### src/rtl/rca_pkg.sv
// Shared constants and types for the ripple-carry adder.
// The latency constant tracks the RCA_INPUT_REG_EN build option.
package rca_pkg;

  localparam int RCA_DEFAULT_WIDTH = 100;

  typedef logic [RCA_DEFAULT_WIDTH-1:0] rca_vec_t;

`ifdef RCA_INPUT_REG_EN
  localparam int RCA_LATENCY = 2;
`else
  localparam int RCA_LATENCY = 1;
`endif

endpackage : rca_pkg

### src/rtl/rca_100bit_adder_full_adder.sv
// Single-bit full adder: the cell the ripple chain is built from.
module full_adder (
  input  logic a,
  input  logic b,
  input  logic cin,
  output logic s,
  output logic cout
);

  assign s    = a ^ b ^ cin;
  assign cout = (a & b) | (a & cin) | (b & cin);

endmodule : full_adder

### src/rtl/rca_100bit_adder.sv
// Registered ripple-carry adder exposing the per-bit carry vector.
// Build option RCA_INPUT_REG_EN adds an input flop stage (latency 2 instead of 1).
module rca_100bit_adder
  import rca_pkg::*;
#(
  parameter int WIDTH = RCA_DEFAULT_WIDTH
) (
  input  logic             clk,
  input  logic             rst_n,
  input  logic             in_valid,
  input  logic [WIDTH-1:0] a,
  input  logic [WIDTH-1:0] b,
  input  logic             cin,
  output logic             out_valid,
  output logic [WIDTH-1:0] sum,
  output logic [WIDTH-1:0] cout
);

  logic [WIDTH-1:0] op_a;
  logic [WIDTH-1:0] op_b;
  logic             op_cin;
  logic             op_valid;

`ifdef RCA_INPUT_REG_EN
  logic [WIDTH-1:0] a_q, a_d;
  logic [WIDTH-1:0] b_q, b_d;
  logic             cin_q, cin_d;
  logic             in_valid_q, in_valid_d;

  always_comb begin
    a_d        = a;
    b_d        = b;
    cin_d      = cin;
    in_valid_d = in_valid;
  end

  always_ff @(posedge clk or negedge rst_n) begin
    if (!rst_n) begin
      a_q        <= '0;
      b_q        <= '0;
      cin_q      <= 1'b0;
      in_valid_q <= 1'b0;
    end else begin
      a_q        <= a_d;
      b_q        <= b_d;
      cin_q      <= cin_d;
      in_valid_q <= in_valid_d;
    end
  end

  assign op_a     = a_q;
  assign op_b     = b_q;
  assign op_cin   = cin_q;
  assign op_valid = in_valid_q;
`else
  assign op_a     = a;
  assign op_b     = b;
  assign op_cin   = cin;
  assign op_valid = in_valid;
`endif

  // carry_chain[i] is the carry into bit i; carry_chain[i+1] its carry out.
  logic [WIDTH:0]   carry_chain;
  logic [WIDTH-1:0] s_comb;

  assign carry_chain[0] = op_cin;

  for (genvar i = 0; i < WIDTH; i++) begin : g_bit
    full_adder u_fa (
      .a    (op_a[i]),
      .b    (op_b[i]),
      .cin  (carry_chain[i]),
      .s    (s_comb[i]),
      .cout (carry_chain[i+1])
    );
  end

  logic [WIDTH-1:0] sum_q, sum_d;
  logic [WIDTH-1:0] cout_q, cout_d;
  logic             out_valid_q, out_valid_d;

  always_comb begin
    sum_d       = s_comb;
    cout_d      = carry_chain[WIDTH:1];
    out_valid_d = op_valid;
  end

  always_ff @(posedge clk or negedge rst_n) begin
    if (!rst_n) begin
      sum_q       <= '0;
      cout_q      <= '0;
      out_valid_q <= 1'b0;
    end else begin
      sum_q       <= sum_d;
      cout_q      <= cout_d;
      out_valid_q <= out_valid_d;
    end
  end

  assign sum       = sum_q;
  assign cout      = cout_q;
  assign out_valid = out_valid_q;

endmodule : rca_100bit_adder

### config.mk
export PLATFORM = asap7
export DESIGN_NAME = rca_100bit_adder
export DESIGN_NICKNAME = d
export VERILOG_FILES = /design/src/rtl/rca_pkg.sv /design/src/rtl/rca_100bit_adder_full_adder.sv /design/src/rtl/rca_100bit_adder.sv
export SDC_FILE = /design/constraint.sdc
export NUM_CORES = 1
export LEC_CHECK = 0
export ABC_AREA = 1
export BUFFER_PORTS_ARGS = -buffer_cell BUFx2_ASAP7_75t_R
export CAP_MARGIN = 20
export CORE_UTILIZATION = 30
export CORNER = TC
export CTS_BUF_LIST = BUFx4_ASAP7_75t_R
export CTS_CLUSTER_DIAMETER = 50
export DETAILED_ROUTE_END_ITERATION = 6
export PLACE_DENSITY = 0.67
export SLEW_MARGIN = 20
export SYNTH_ARGS = -nofsm -noshare
export SYNTH_HDL_FRONTEND = slang
export SYNTH_HIERARCHICAL = 1
export SYNTH_MINIMUM_KEEP_SIZE = 0
export SYNTH_SLANG_ARGS = --single-unit
### constraint.sdc
# times in ps, capacitances in fF
create_clock -name clk -period 5630 [get_ports clk]
set_input_delay 1126 -clock clk [delete_from_list [all_inputs] [get_ports clk]]
set_output_delay 1126 -clock clk [all_outputs]
set_load 1 [all_outputs]
### asap7_excerpts/config.mk
# From asap7/config.mk (excerpt)
# The design's config.mk overrides what is set with ?=.
export DONT_USE_CELLS          = *x1p*_ASAP7* *xp*_ASAP7*
export DONT_USE_CELLS          += SDF* ICG*
export PLACE_DENSITY ?= 0.60
export MIN_ROUTING_LAYER       ?= M2
export MIN_CLK_ROUTING_LAYER   ?= M4
export MAX_ROUTING_LAYER       ?= M7
### asap7_excerpts/tech.lef
# From asap7/lef/asap7_tech_1x_201209.lef (excerpt)
LAYER M2
  TYPE ROUTING ;
  DIRECTION HORIZONTAL ;
  WIDTH 0.018 ;
  PITCH 0.045 0.036 ;
END M2
LAYER M3
  TYPE ROUTING ;
  DIRECTION VERTICAL ;
  PITCH 0.036 ;
  WIDTH 0.018 ;
END M3
LAYER M4
  TYPE ROUTING ;
  DIRECTION HORIZONTAL ;
  PITCH 0.048 ;
  WIDTH 0.024 ;
END M4
LAYER M5
  TYPE ROUTING ;
  DIRECTION VERTICAL ;
  PITCH 0.048 ;
  WIDTH 0.024 ;
END M5
LAYER M6
  TYPE ROUTING ;
  DIRECTION HORIZONTAL ;
  PITCH 0.064 ;
  WIDTH 0.032 ;
END M6
LAYER M7
  TYPE ROUTING ;
  DIRECTION VERTICAL ;
  PITCH 0.064 ;
  WIDTH 0.032 ;
  TYPE ROUTING ;
  DIRECTION VERTICAL ;
END M7
# From asap7/lef/asap7sc7p5t_28_R_1x_220121a.lef (excerpt)
SITE asap7sc7p5t
  CLASS CORE ;
  SIZE 0.054 BY 0.270 ;
END asap7sc7p5t
### asap7_excerpts/setRC.tcl
# From asap7/setRC.tcl (excerpt)
# kohm/um and fF/um, for estimates until the routed wires are extracted.
set_layer_rc -layer M2 -resistance 4.62311E-02 -capacitance 1.84542E-01
set_layer_rc -layer M3 -resistance 3.63251E-02 -capacitance 1.53955E-01
set_layer_rc -layer M4 -resistance 2.03083E-02 -capacitance 1.89434E-01
set_layer_rc -layer M5 -resistance 1.93005E-02 -capacitance 1.71593E-01
set_layer_rc -layer M6 -resistance 1.18619E-02 -capacitance 1.76146E-01
set_layer_rc -layer M7 -resistance 1.25311E-02 -capacitance 1.47030E-01
set_wire_rc -signal -resistance 3.23151E-02 -capacitance 1.73323E-01
set_wire_rc -clock -resistance 5.13971E-02 -capacitance 1.44549E-01
### asap7_excerpts/cells.lib
/* Excerpt of the cell library that the flow read, with its values unchanged. Cells: for some kinds
   of gate, the type with the most instances after synthesis (run 1). It also covers part of the
   worst setup path after synthesis (run 1). Delay tables are given for some arcs of that path.
   Where several tables fit an arc's edges, the slowest sets its delay; tables that set no delay on
   this path are left out. Units and nominal conditions, the same in each file, are given once.
   Everything else is left out. */
/* asap7/lib/NLDM/asap7sc7p5t_INVBUF_RVT_TT_nldm_220122.lib.gz */
library (asap7sc7p5t_INVBUF_RVT_TT_nldm_211120) {
  delay_model : table_lookup;
  capacitive_load_unit (1,ff);
  leakage_power_unit : "1pW";
  time_unit : "1ps";
  voltage_unit : "1V";
  nom_temperature : 25;
  nom_voltage : 0.7;
  operating_conditions (PVT_0P7V_25C) {
    process : 1;
    temperature : 25;
    voltage : 0.7;
  }
  lu_table_template (delay_template_7x7_x1) {
    variable_1 : input_net_transition;
    variable_2 : total_output_net_capacitance;
  }
  cell (INVx3_ASAP7_75t_R) {
    area : 0.0729;
    leakage_power () {
      value : 153.476;
    }
    pin (Y) {
      direction : output;
      function : "!A";
      timing () {
        related_pin : "A";
        timing_sense : negative_unate;
        timing_type : combinational;
        cell_fall (delay_template_7x7_x1) {
          index_1 ("5, 10, 20, 40, 80, 160, 320");
          index_2 ("1.44, 2.88, 5.76, 11.52, 23.04, 46.08, 92.16");
          values ( \
            "5.02483, 6.60537, 9.76791, 16.0529, 28.5313, 53.49, 103.442", \
            "6.43062, 8.34563, 11.4836, 17.7814, 30.2874, 55.1746, 105.261", \
            "8.38607, 10.9878, 14.9703, 21.4408, 33.7908, 58.6813, 108.671", \
            "10.9016, 14.5221, 19.9901, 28.1584, 40.9919, 65.9456, 115.663", \
            "14.0775, 19.1248, 26.7309, 38.0251, 54.6368, 79.9239, 129.536", \
            "18.0532, 24.9279, 35.4328, 51.2369, 74.2073, 107.778, 158.647", \
            "22.4354, 31.8208, 46.311, 68.1924, 99.9926, 145.174, 213.178" \
          );
        }
      }
    }
    pin (A) {
      direction : input;
      capacitance : 1.76686;
      rise_capacitance : 1.76574;
      fall_capacitance : 1.76686;
    }
  }
}
/* asap7/lib/NLDM/asap7sc7p5t_SEQ_RVT_TT_nldm_220123.lib */
library (asap7sc7p5t_SEQ_RVT_TT_nldm_220123) {
  cell (DFFASRHQNx1_ASAP7_75t_R) {
    area : 0.37908;
    leakage_power () {
      value : 288.555;
    }
    pin (QN) {
      direction : output;
      function : "IQN";
    }
    pin (CLK) {
      direction : input;
      capacitance : 0.462899;
      rise_capacitance : 0.462899;
      fall_capacitance : 0.461096;
    }
    pin (D) {
      direction : input;
      capacitance : 0.561679;
      rise_capacitance : 0.561679;
      fall_capacitance : 0.558755;
    }
    pin (RESETN) {
      direction : input;
      capacitance : 0.73979;
      rise_capacitance : 0.73979;
      fall_capacitance : 0.737324;
    }
    pin (SETN) {
      direction : input;
      capacitance : 1.07945;
      rise_capacitance : 1.07724;
      fall_capacitance : 1.07945;
    }
    ff (IQN,IQNN) {
      clear : "!SETN";
      clocked_on : "CLK";
      next_state : "!D";
      preset : "!RESETN";
    }
  }
}
/* asap7/lib/NLDM/asap7sc7p5t_SIMPLE_RVT_TT_nldm_211120.lib.gz */
library (asap7sc7p5t_SIMPLE_RVT_TT_nldm_211120) {
  lu_table_template (delay_template_7x7_x1) {
    variable_1 : input_net_transition;
    variable_2 : total_output_net_capacitance;
  }
  cell (FAx1_ASAP7_75t_R) {
    area : 0.20412;
    leakage_power () {
      value : 212.189;
    }
    pin (CON) {
      direction : output;
      function : "(!A * !B) + (!A * !CI) + (!B * !CI)";
      timing () {
        related_pin : "CI";
        timing_sense : negative_unate;
        timing_type : combinational;
        when : "(!A * B)";
        cell_rise (delay_template_7x7_x1) {
          index_1 ("5, 10, 20, 40, 80, 160, 320");
          index_2 ("0.72, 1.44, 2.88, 5.76, 11.52, 23.04, 46.08");
          values ( \
            "18.5292, 24.3588, 35.7799, 58.4032, 103.493, 193.529, 373.62", \
            "20.0723, 25.8776, 37.3081, 60.1437, 105.255, 195.299, 375.353", \
            "23.0903, 28.9828, 40.3977, 63.193, 108.287, 198.24, 378.392", \
            "29.4827, 35.5839, 47.0042, 69.6555, 114.823, 204.723, 384.704", \
            "38.4409, 46.6601, 60.2238, 83.0802, 127.573, 217.715, 398.184", \
            "50.8361, 61.5532, 79.7082, 108.747, 155.583, 244.996, 424.536", \
            "67.4513, 81.5754, 105.874, 144.815, 205.82, 300.854, 479.231" \
          );
        }
      }
    }
    pin (SN) {
      direction : output;
      function : "(A * B * !CI) + (A * !B * CI) + (!A * B * CI) + (!A * !B * !CI)";
      timing () {
        related_pin : "CI";
        timing_sense : positive_unate;
        timing_type : combinational;
        when : "(!A * B)";
        cell_fall (delay_template_7x7_x1) {
          index_1 ("5, 10, 20, 40, 80, 160, 320");
          index_2 ("0.72, 1.44, 2.88, 5.76, 11.52, 23.04, 46.08");
          values ( \
            "36.7449, 50.4959, 77.5302, 131.435, 238.676, 453.394, 883.359", \
            "38.0219, 51.8179, 79.0035, 132.937, 240.497, 455.188, 885.15", \
            "40.9192, 54.6979, 82.2491, 136.04, 243.568, 458.322, 888.175", \
            "47.3049, 60.9557, 88.4718, 142.082, 249.458, 464.778, 894.464", \
            "57.1755, 72.532, 101.212, 154.739, 262.214, 477.259, 907.135", \
            "71.4704, 90.1304, 123.225, 181.182, 288.497, 502.744, 932.583", \
            "90.6232, 113.997, 154.368, 223.209, 340.79, 554.762, 982.931" \
          );
        }
      }
    }
    pin (A) {
      direction : input;
      capacitance : 1.82696;
      rise_capacitance : 1.82329;
      fall_capacitance : 1.82696;
    }
    pin (B) {
      direction : input;
      capacitance : 1.99671;
      rise_capacitance : 1.99586;
      fall_capacitance : 1.99671;
    }
    pin (CI) {
      direction : input;
      capacitance : 1.49446;
      rise_capacitance : 1.4923;
      fall_capacitance : 1.49446;
    }
  }
  cell (TIEHIx1_ASAP7_75t_R) {
    area : 0.04374;
    leakage_power () {
      value : 0.876833;
    }
    pin (H) {
      direction : output;
      function : "1";
    }
  }
}
# Cells and area after synthesis (run 1), for the excerpt's cell types

Instances and area:

| cell        | count | area (sq um) |
|---|---|---|
| INVx3       | 401   | 29.233 |
| DFFASRHQNx1 | 201   | 76.195 |
| FAx1        | 100   | 20.412 |
| TIEHIx1     | 1     | 0.044 |
| all cells   | 703   | 125.884 |

# Slew, load and delay along the worst setup path after synthesis (run 1)

No wires, ideal clock.

Kind: input-to-reg
Input arrival: 1126.0 ps

Arc by arc:

| cell               | timing arc | edges        | slew at the input (ps) | fanout | load capacitance (fF) | arc delay (ps) | arrival at the output (ps) |
|---|---|---|---|---|---|---|---|
| FAx1               | B to CON   | fall to rise | 0.0                    | 1      | 1.77                  | 27.7           | 1153.7 |
| INVx3              | A to Y     | rise to fall | 50.6                   | 2      | 2.05                  | 13.4           | 1167.2 |
| FAx1               | CI to CON  | fall to rise | 15.1                   | 1      | 1.77                  | 30.0           | 1197.2 |
| INVx3              | A to Y     | rise to fall | 50.6                   | 2      | 2.05                  | 13.5           | 1210.7 |
| FAx1               | CI to CON  | fall to rise | 15.1                   | 1      | 1.77                  | 30.0           | 1240.7 |
| INVx3              | A to Y     | rise to fall | 50.6                   | 2      | 2.05                  | 13.5           | 1254.2 |
| FAx1               | CI to CON  | fall to rise | 15.1                   | 1      | 1.77                  | 30.0           | 1284.2 |
| INVx3              | A to Y     | rise to fall | 50.6                   | 2      | 2.05                  | 13.5           | 1297.7 |
| FAx1               | CI to CON  | fall to rise | 15.1                   | 1      | 1.77                  | 30.0           | 1327.7 |
| INVx3              | A to Y     | rise to fall | 50.6                   | 2      | 2.05                  | 13.5           | 1341.2 |
| FAx1               | CI to CON  | fall to rise | 15.1                   | 1      | 1.77                  | 30.0           | 1371.2 |
| INVx3              | A to Y     | rise to fall | 50.6                   | 2      | 2.05                  | 13.5           | 1384.7 |
| [... 176 more ...] | --         | --           | --                     | --     | --                    | --             | -- |
| FAx1               | CI to CON  | fall to rise | 15.1                   | 1      | 1.77                  | 30.0           | 5242.2 |
| INVx3              | A to Y     | rise to fall | 50.6                   | 2      | 2.05                  | 13.5           | 5255.7 |
| FAx1               | CI to CON  | fall to rise | 15.1                   | 1      | 1.77                  | 30.0           | 5285.7 |
| INVx3              | A to Y     | rise to fall | 50.6                   | 2      | 2.05                  | 13.5           | 5299.2 |
| FAx1               | CI to CON  | fall to rise | 15.1                   | 1      | 1.77                  | 30.0           | 5329.2 |
| INVx3              | A to Y     | rise to fall | 50.6                   | 2      | 2.05                  | 13.5           | 5342.7 |
| FAx1               | CI to CON  | fall to rise | 15.1                   | 1      | 1.77                  | 30.0           | 5372.7 |
| INVx3              | A to Y     | rise to fall | 50.6                   | 2      | 2.05                  | 13.5           | 5386.2 |
| FAx1               | CI to CON  | fall to rise | 15.1                   | 1      | 1.77                  | 30.0           | 5416.2 |
| INVx3              | A to Y     | rise to fall | 50.6                   | 2      | 2.05                  | 13.5           | 5429.7 |
| FAx1               | CI to SN   | fall to fall | 15.1                   | 1      | 1.77                  | 59.5           | 5489.2 |
| INVx3              | A to Y     | fall to rise | 43.3                   | 1      | 0.56                  | 10.8           | 5499.9 |

Arrival: 5499.9 ps
Required time: 5608.9 ps
Path slack: 109.0 ps

==> summary.txt, run 1 <==
status -> complete, no violations
Vias -> 7610
Pint -> 78.19 uW
clock power share -> 28.9%
Hold Path Class -> in2reg
syn_area_per_cell -> 0.1791 um2
Syn Inst Count -> 703
Relative slew margins -> 41.25%
critical path type -> in2reg
Net Sw Power -> 37.39 uW
placed cells -> 1468
DR vias/cell -> 4.863
Placer Congestion -> 0.5559
vias in the first global route -> 8125
Post-CTS Hold Buffers -> 0
Routed WL -> 2735 um
fin crit period -> 5623 ps
crit-path max FO -> 2
filler cell count -> 2031
global-route wire length before repair -> 4275 um
worst-margin pin slew -> 188.0 ps
count of pins over their slew limit -> 0
share of layout cells above drive strength 1 -> 64.52%
worst slack, placed -> -140.5 ps
Arrival @ worst endpoint -> 5696 ps
combinational power share -> 28.7%
Final Power -> 115.7 uW
Final WS setup -> 7.353 ps
CP peak stage delay -> 61 ps
# setup viols final -> 0
Yosys reg bits -> 201
sequential share of power -> 42.4%
die width -> 22.48 um
H-tree Lvls -> 2
die height -> 22.48 um
drt pass-1 iters -> 5
initial core utilization -> 30.46%
IO Pins -> 405
# clock sinks -> 201
Antenna Nets Post-Route -> 0
clk root buf -> BUFx4
PD cells -> 645.9 mW/mm2
Fin. Hold Viols -> 0
Post-Layout Cell Count -> 1565
slowest cell on the critical path -> FAx1
Netlist cell types -> 4
Max clock buf depth -> 3
hold_ws -> 1033 ps
Nets -> 1694
row cnt -> 75
Die Footprint -> 505.5 um2
DRC errors left -> 0
CP required -> 5703 ps
GRT Util Overall -> 6.785%
# Max-Cap Violations -> 0
share of the synthesized area in the top cell type -> 60.53%
leakage power -> 0.1128 uW
commonest non-fill, non-tap cell in the layout -> INVx3
CTS tree -> built
Port Buffers -> 404
first-iteration detailed-routing DRC count -> 180
unrepaired setup endpoints after global routing -> true
pin count of the biggest net entering global routing -> 87
most frequent cells in the layout -> INVx3, BUFx2, DFFASRHQNx1, TIEHIx1, FAx1
Highest Clock Rate -> 177.9 MHz
Synth Warn # -> 132
ant diodes -> 0
Area Growth Syn to Fin -> 42.29%
CP Capture Type -> register
Worst-path clk slew -> 17 ps
TritonCTS buffer count -> 37
wire length per cell -> 1.748 um
Overflow after GRT -> 0
CP startpoint kind -> input port
Worst VDD drop -> 0.2111 mV
top post-synthesis cells by area -> DFFASRHQNx1, INVx3, FAx1, TIEHIx1
switching share of power -> 32.32%
dominant cell type by area after synthesis -> DFFASRHQNx1
post-DP HPWL -> 2318 um
Tcrit/Tclk final -> 99.87%
total core area -> 413.3 um2
synthesized area -> 125.9 um2
Seq/Total Area, Yosys -> 60.53%
-- layout make-up --
class                      instances  area (um2)  area share, %
sequential                       201       76.20          42.54
timing repair buffer             448       33.88          18.92
inverter                         401       29.23          16.32
multi-input combinational        100       20.41          11.40
tie                              201       8.792          4.908
clock buffer                      57       5.817          3.248
tap                              150       4.374          2.442
clock inverter                     7      0.4082         0.2279
-- flip-flops by register name, indices dropped and copies added, names as in the netlist --
signal,cells
sum,100
out_valid,1
cout,100
-- cells by family (layout without fill, tap and decap cells) --
logic type | after synthesis | count (layout) | share of synthesized area, %
adders and majority gates | 100 | 100 | 16.21
buffers and inverters | 401 | 913 | 23.22
DFF | 201 | 201 | 60.53
other | 1 | 201 | 0.03475
-- Yosys cell counts --
cell type / n
FAx1: 100
DFFASRHQNx1: 201
TIEHIx1: 1
INVx3: 401
-- power groups by stage --
stage / sequential (uW) / clock [uW] / combinational, uW
after floorplan: 49.7 / 0 / 18.3
after global placement: 49.9 / 0 / 32.4
after detailed placement: 50.0 / 0 / 32.6
after CTS: 49.1 / 34.3 / 32.9
after global routing: 49.4 / 36.1 / 35.4
final: 49.1 / 33.4 / 33.2
-- through the flow --
| stage | utilization, % | TNS (ps) | cell area (um2) |
|---|---|---|---|
| global route | 43.33 | -1317 | 179.1 |
| floorplan | - | 0 | 134.6 |
| finish | 43.33 | 0 | 179.1 |
| detailed placement | 41.00 | -427.2 | 169.5 |
| global placement | 41.00 | -270.4 | 169.5 |
| CTS | 42.71 | -39.85 | 176.5 |
-- critical path: cells and delay by family --
kind / cells / cell delay [ps]
fa+ha+maj: 100 / 3127
buf+inv: 101 / 1412
-- timing repair --
item,CTS,global route
setup buffers,6,26
pin swaps,0,0
resized for setup,9,0
endpoints found under the setup margin,3,11
gates cloned,0,0
-- metal layers --
metal	global-route usage, %	vias to the layer above	wire, um
M3	12.43	605	1217
M2	12.05	4010	759
M4	5.300	281	459
M6	0.04913	0	2
M5	4.163	4	295
M1	-	2710	-
M7	0	-	0
-- final timing paths --
check / slack [ps] / cells past startpoint / to / startpoint
hold / removal: 1033 / 1 / out_valid / in_valid
setup / recovery: 7 / 201 / sum[99] / b[0]
min in group asynchronous: 1051 / 1 / cout[9] / rst_n
max in group asynchronous: 4382 / 3 / cout[50] / rst_n
Power figures use the tool's default switching activity.
==> run 2: changes to the inputs <==
- CORE_MARGIN: not set -> 1.5
==> run 2 against run 1 <==
Net effect: the run now ends with setup timing unresolved; global-route usage is essentially flat; worst setup slack lost 14 ps; cell count is the same; routed wire length is 9.8% higher; first-iteration DRC count decreased by 34%; sequential share of layout area fell by 0.093 points; clock power is 4% higher; power is 1.5% higher; via count is 1.1% higher; cell area rose by 0.22%; critical path type unchanged; largest cell class unchanged.
==> summary.txt, run 2 (synthesis results as in run 1) <==
# setup viols final -> 1 (was 0)
IO Pins -> 405 (unchanged)
CP peak stage delay -> 60 ps (was 61 ps)
unrepaired setup endpoints after global routing -> true (unchanged)
row cnt -> 75 (unchanged)
clk root buf -> BUFx4 (unchanged)
slowest cell on the critical path -> FAx1 (unchanged)
Max clock buf depth -> 3 (unchanged)
fin crit period -> 5637 ps (was 5623 ps)
crit-path max FO -> 2 (unchanged)
H-tree Lvls -> 2 (unchanged)
Tcrit/Tclk final -> 100.1% (was 99.87%)
ant diodes -> 0 (unchanged)
first-iteration detailed-routing DRC count -> 118 (was 180)
FF/Latch Area -> 76.20 um2 (unchanged)
PD cells -> 654.1 mW/mm2 (was 645.9 mW/mm2)
placed cells -> 1468 (unchanged)
DRC errors left -> 0 (unchanged)
global-route wire length before repair -> 4639 um (was 4275 um)
# Max-Cap Violations -> 0 (unchanged)
Port Buffers -> 404 (unchanged)
Vias -> 7696 (was 7610)
Post-DP Area -> 169.5 um2 (unchanged)
CP startpoint kind -> input port (unchanged)
Placer Congestion -> 0.5735 (was 0.5559)
worst-margin pin slew -> 179.3 ps (was 188.0 ps)
# clock sinks -> 201 (unchanged)
global-route track usage on M4 -> 6.123% (was 5.300%)
total core area -> 414.4 um2 (was 413.3 um2)
CTS tree -> built (unchanged)
fin area -> 179.5 um2 (was 179.1 um2)
switching share of power -> 32.09% (was 32.32%)
Net Sw Power -> 37.68 uW (was 37.39 uW)
WL M3 -> 1304 um (was 1217 um)
GRT Util Overall -> 6.758% (was 6.785%)
area occupied by multi-input gates -> 20.41 um2 (unchanged)
commonest non-fill, non-tap cell in the layout -> INVx3 (unchanged)
M4 routed WL -> 553 um (was 459 um)
most frequent cells in the layout -> INVx3, BUFx2, DFFASRHQNx1, TIEHIx1, FAx1 (unchanged)
most used routing layer -> M3 (unchanged)
filler cell count -> 1984 (was 2031)
share of layout cells above drive strength 1 -> 64.52% (unchanged)
CP Capture Type -> register (unchanged)
Fin. Hold Viols -> 0 (unchanged)
critical path type -> in2reg (unchanged)
die width -> 23.48 um (was 22.48 um)
die height -> 23.48 um (was 22.48 um)
Worst VDD drop -> 0.1976 mV (was 0.2111 mV)
Post-CTS Hold Buffers -> 0 (unchanged)
Highest Clock Rate -> 177.4 MHz (was 177.9 MHz)
clock power share -> 29.7% (was 28.9%)
pin count of the biggest net entering global routing -> 81 (was 87)
TritonCTS buffer count -> 38 (was 37)
Pint -> 79.62 uW (was 78.19 uW)
post-DP HPWL -> 2561 um (was 2318 um)
leakage power -> 0.1134 uW (was 0.1128 uW)
DR vias/cell -> 4.918 (was 4.863)
Relative slew margins -> 43.98% (was 41.25%)
wire length per cell -> 1.918 um (was 1.748 um)
Fin Setup TNS -> -7.029 ps (was 0 ps)
Worst-path clk slew -> 17 ps (about the same)
violations in the final reports -> setup timing
Hold Path Class -> in2reg (unchanged)
Area Growth Syn to Fin -> 42.60% (was 42.29%)
wl on M2 -> 788 um (was 759 um)
count of pins over their slew limit -> 0 (unchanged)
Antenna Nets Post-Route -> 0 (unchanged)
Die Footprint -> 551.5 um2 (was 505.5 um2)
Arrival @ worst endpoint -> 5709 ps (was 5696 ps)
initial core utilization -> 30.37% (was 30.46%)
combinational power share -> 28.5% (was 28.7%)
sequential share of power -> 41.8% (was 42.4%)
M2 Track Usage GR -> 11.25% (was 12.05%)
Final WS setup -> -7.029 ps (was 7.353 ps)
drt pass-1 iters -> 4 (was 5)
M3 global-route usage -> 12.14% (was 12.43%)
Post-Layout Cell Count -> 1565 (unchanged)
vias in the first global route -> 8096 (was 8125)
CP required -> 5702 ps (was 5703 ps)
status -> finished with violations (was complete, no violations)
Routed WL -> 3002 um (was 2735 um)
Nets -> 1693 (was 1694)
Overflow after GRT -> 0 (unchanged)
run 2: changes by cell type in the layout (fill, tap and decap cells not counted):
| cell | delta |
|---|---|
| BUFx4 | +5 |
| BUFx16f | +1 |
| INVx2 | -3 |
| BUFx3 | -3 |
run 2: path summary, 6_finish.rpt:
path                          start   endpoint  slack (ps)  cells past startpoint
max                            b[0]    sum[99]          -7                    201
min                        in_valid  out_valid        1033                      1
max in group asynchronous     rst_n    sum[40]        4403                      4
min in group asynchronous     rst_n   cout[11]        1053                      1
run 2: power groups by stage:
stage | registers, uW | clock network [uW] | logic, uW
2_1_floorplan | 49.7 | 0 | 18.3
3_3_place_gp | 49.9 | 0 | 32.6
3_5_place_dp | 50.0 | 0 | 32.8
4_1_cts | 49.2 | 35.7 | 33.6
5_1_grt | 49.4 | 37.6 | 35.6
6_report | 49.1 | 34.9 | 33.4
run 2: worst max-delay path: cells and delay by family:
family / cells / cell delay (ps)
adders and majority gates: 100 / 3132
buffers and inverters: 101 / 1419
run 2: cell type report:
class                      count  area share (%)
inverter                     401           16.28
tap                          150           2.437
multi-input combinational    100           11.37
timing repair buffer         446           18.91
sequential                   201           42.45
tie                          201           4.898
clock inverter                 4          0.1300
clock buffer                  62           3.525
run 2: through the flow:
stage                     setup slack (ps)  utilization, %  total power [uW]  hold slack [ps]
after floorplan                      109.0               -             68.03             1105
after global placement              -105.3           40.89             82.44             1132
after detailed placement            -145.9           40.89             82.84             1133
after CTS                           -44.02           42.97             118.5             1026
after global routing                -248.4           43.31             122.6             1021
final                               -7.029           43.31             117.4             1033
run 2: metal layers:
layer	share of wire [%]	vias to the layer above
M2	26	4077
M1	-	2704
M6	0	0
M5	12	0
M3	43	637
M7	0	-
M4	18	278
run 2: timing repair:
item / CTS / global route
endpoints found under the setup margin: 3 / 11
resized for setup: 9 / 0
endpoints found under the hold margin: 0 / 0
setup buffers: 20 / 9
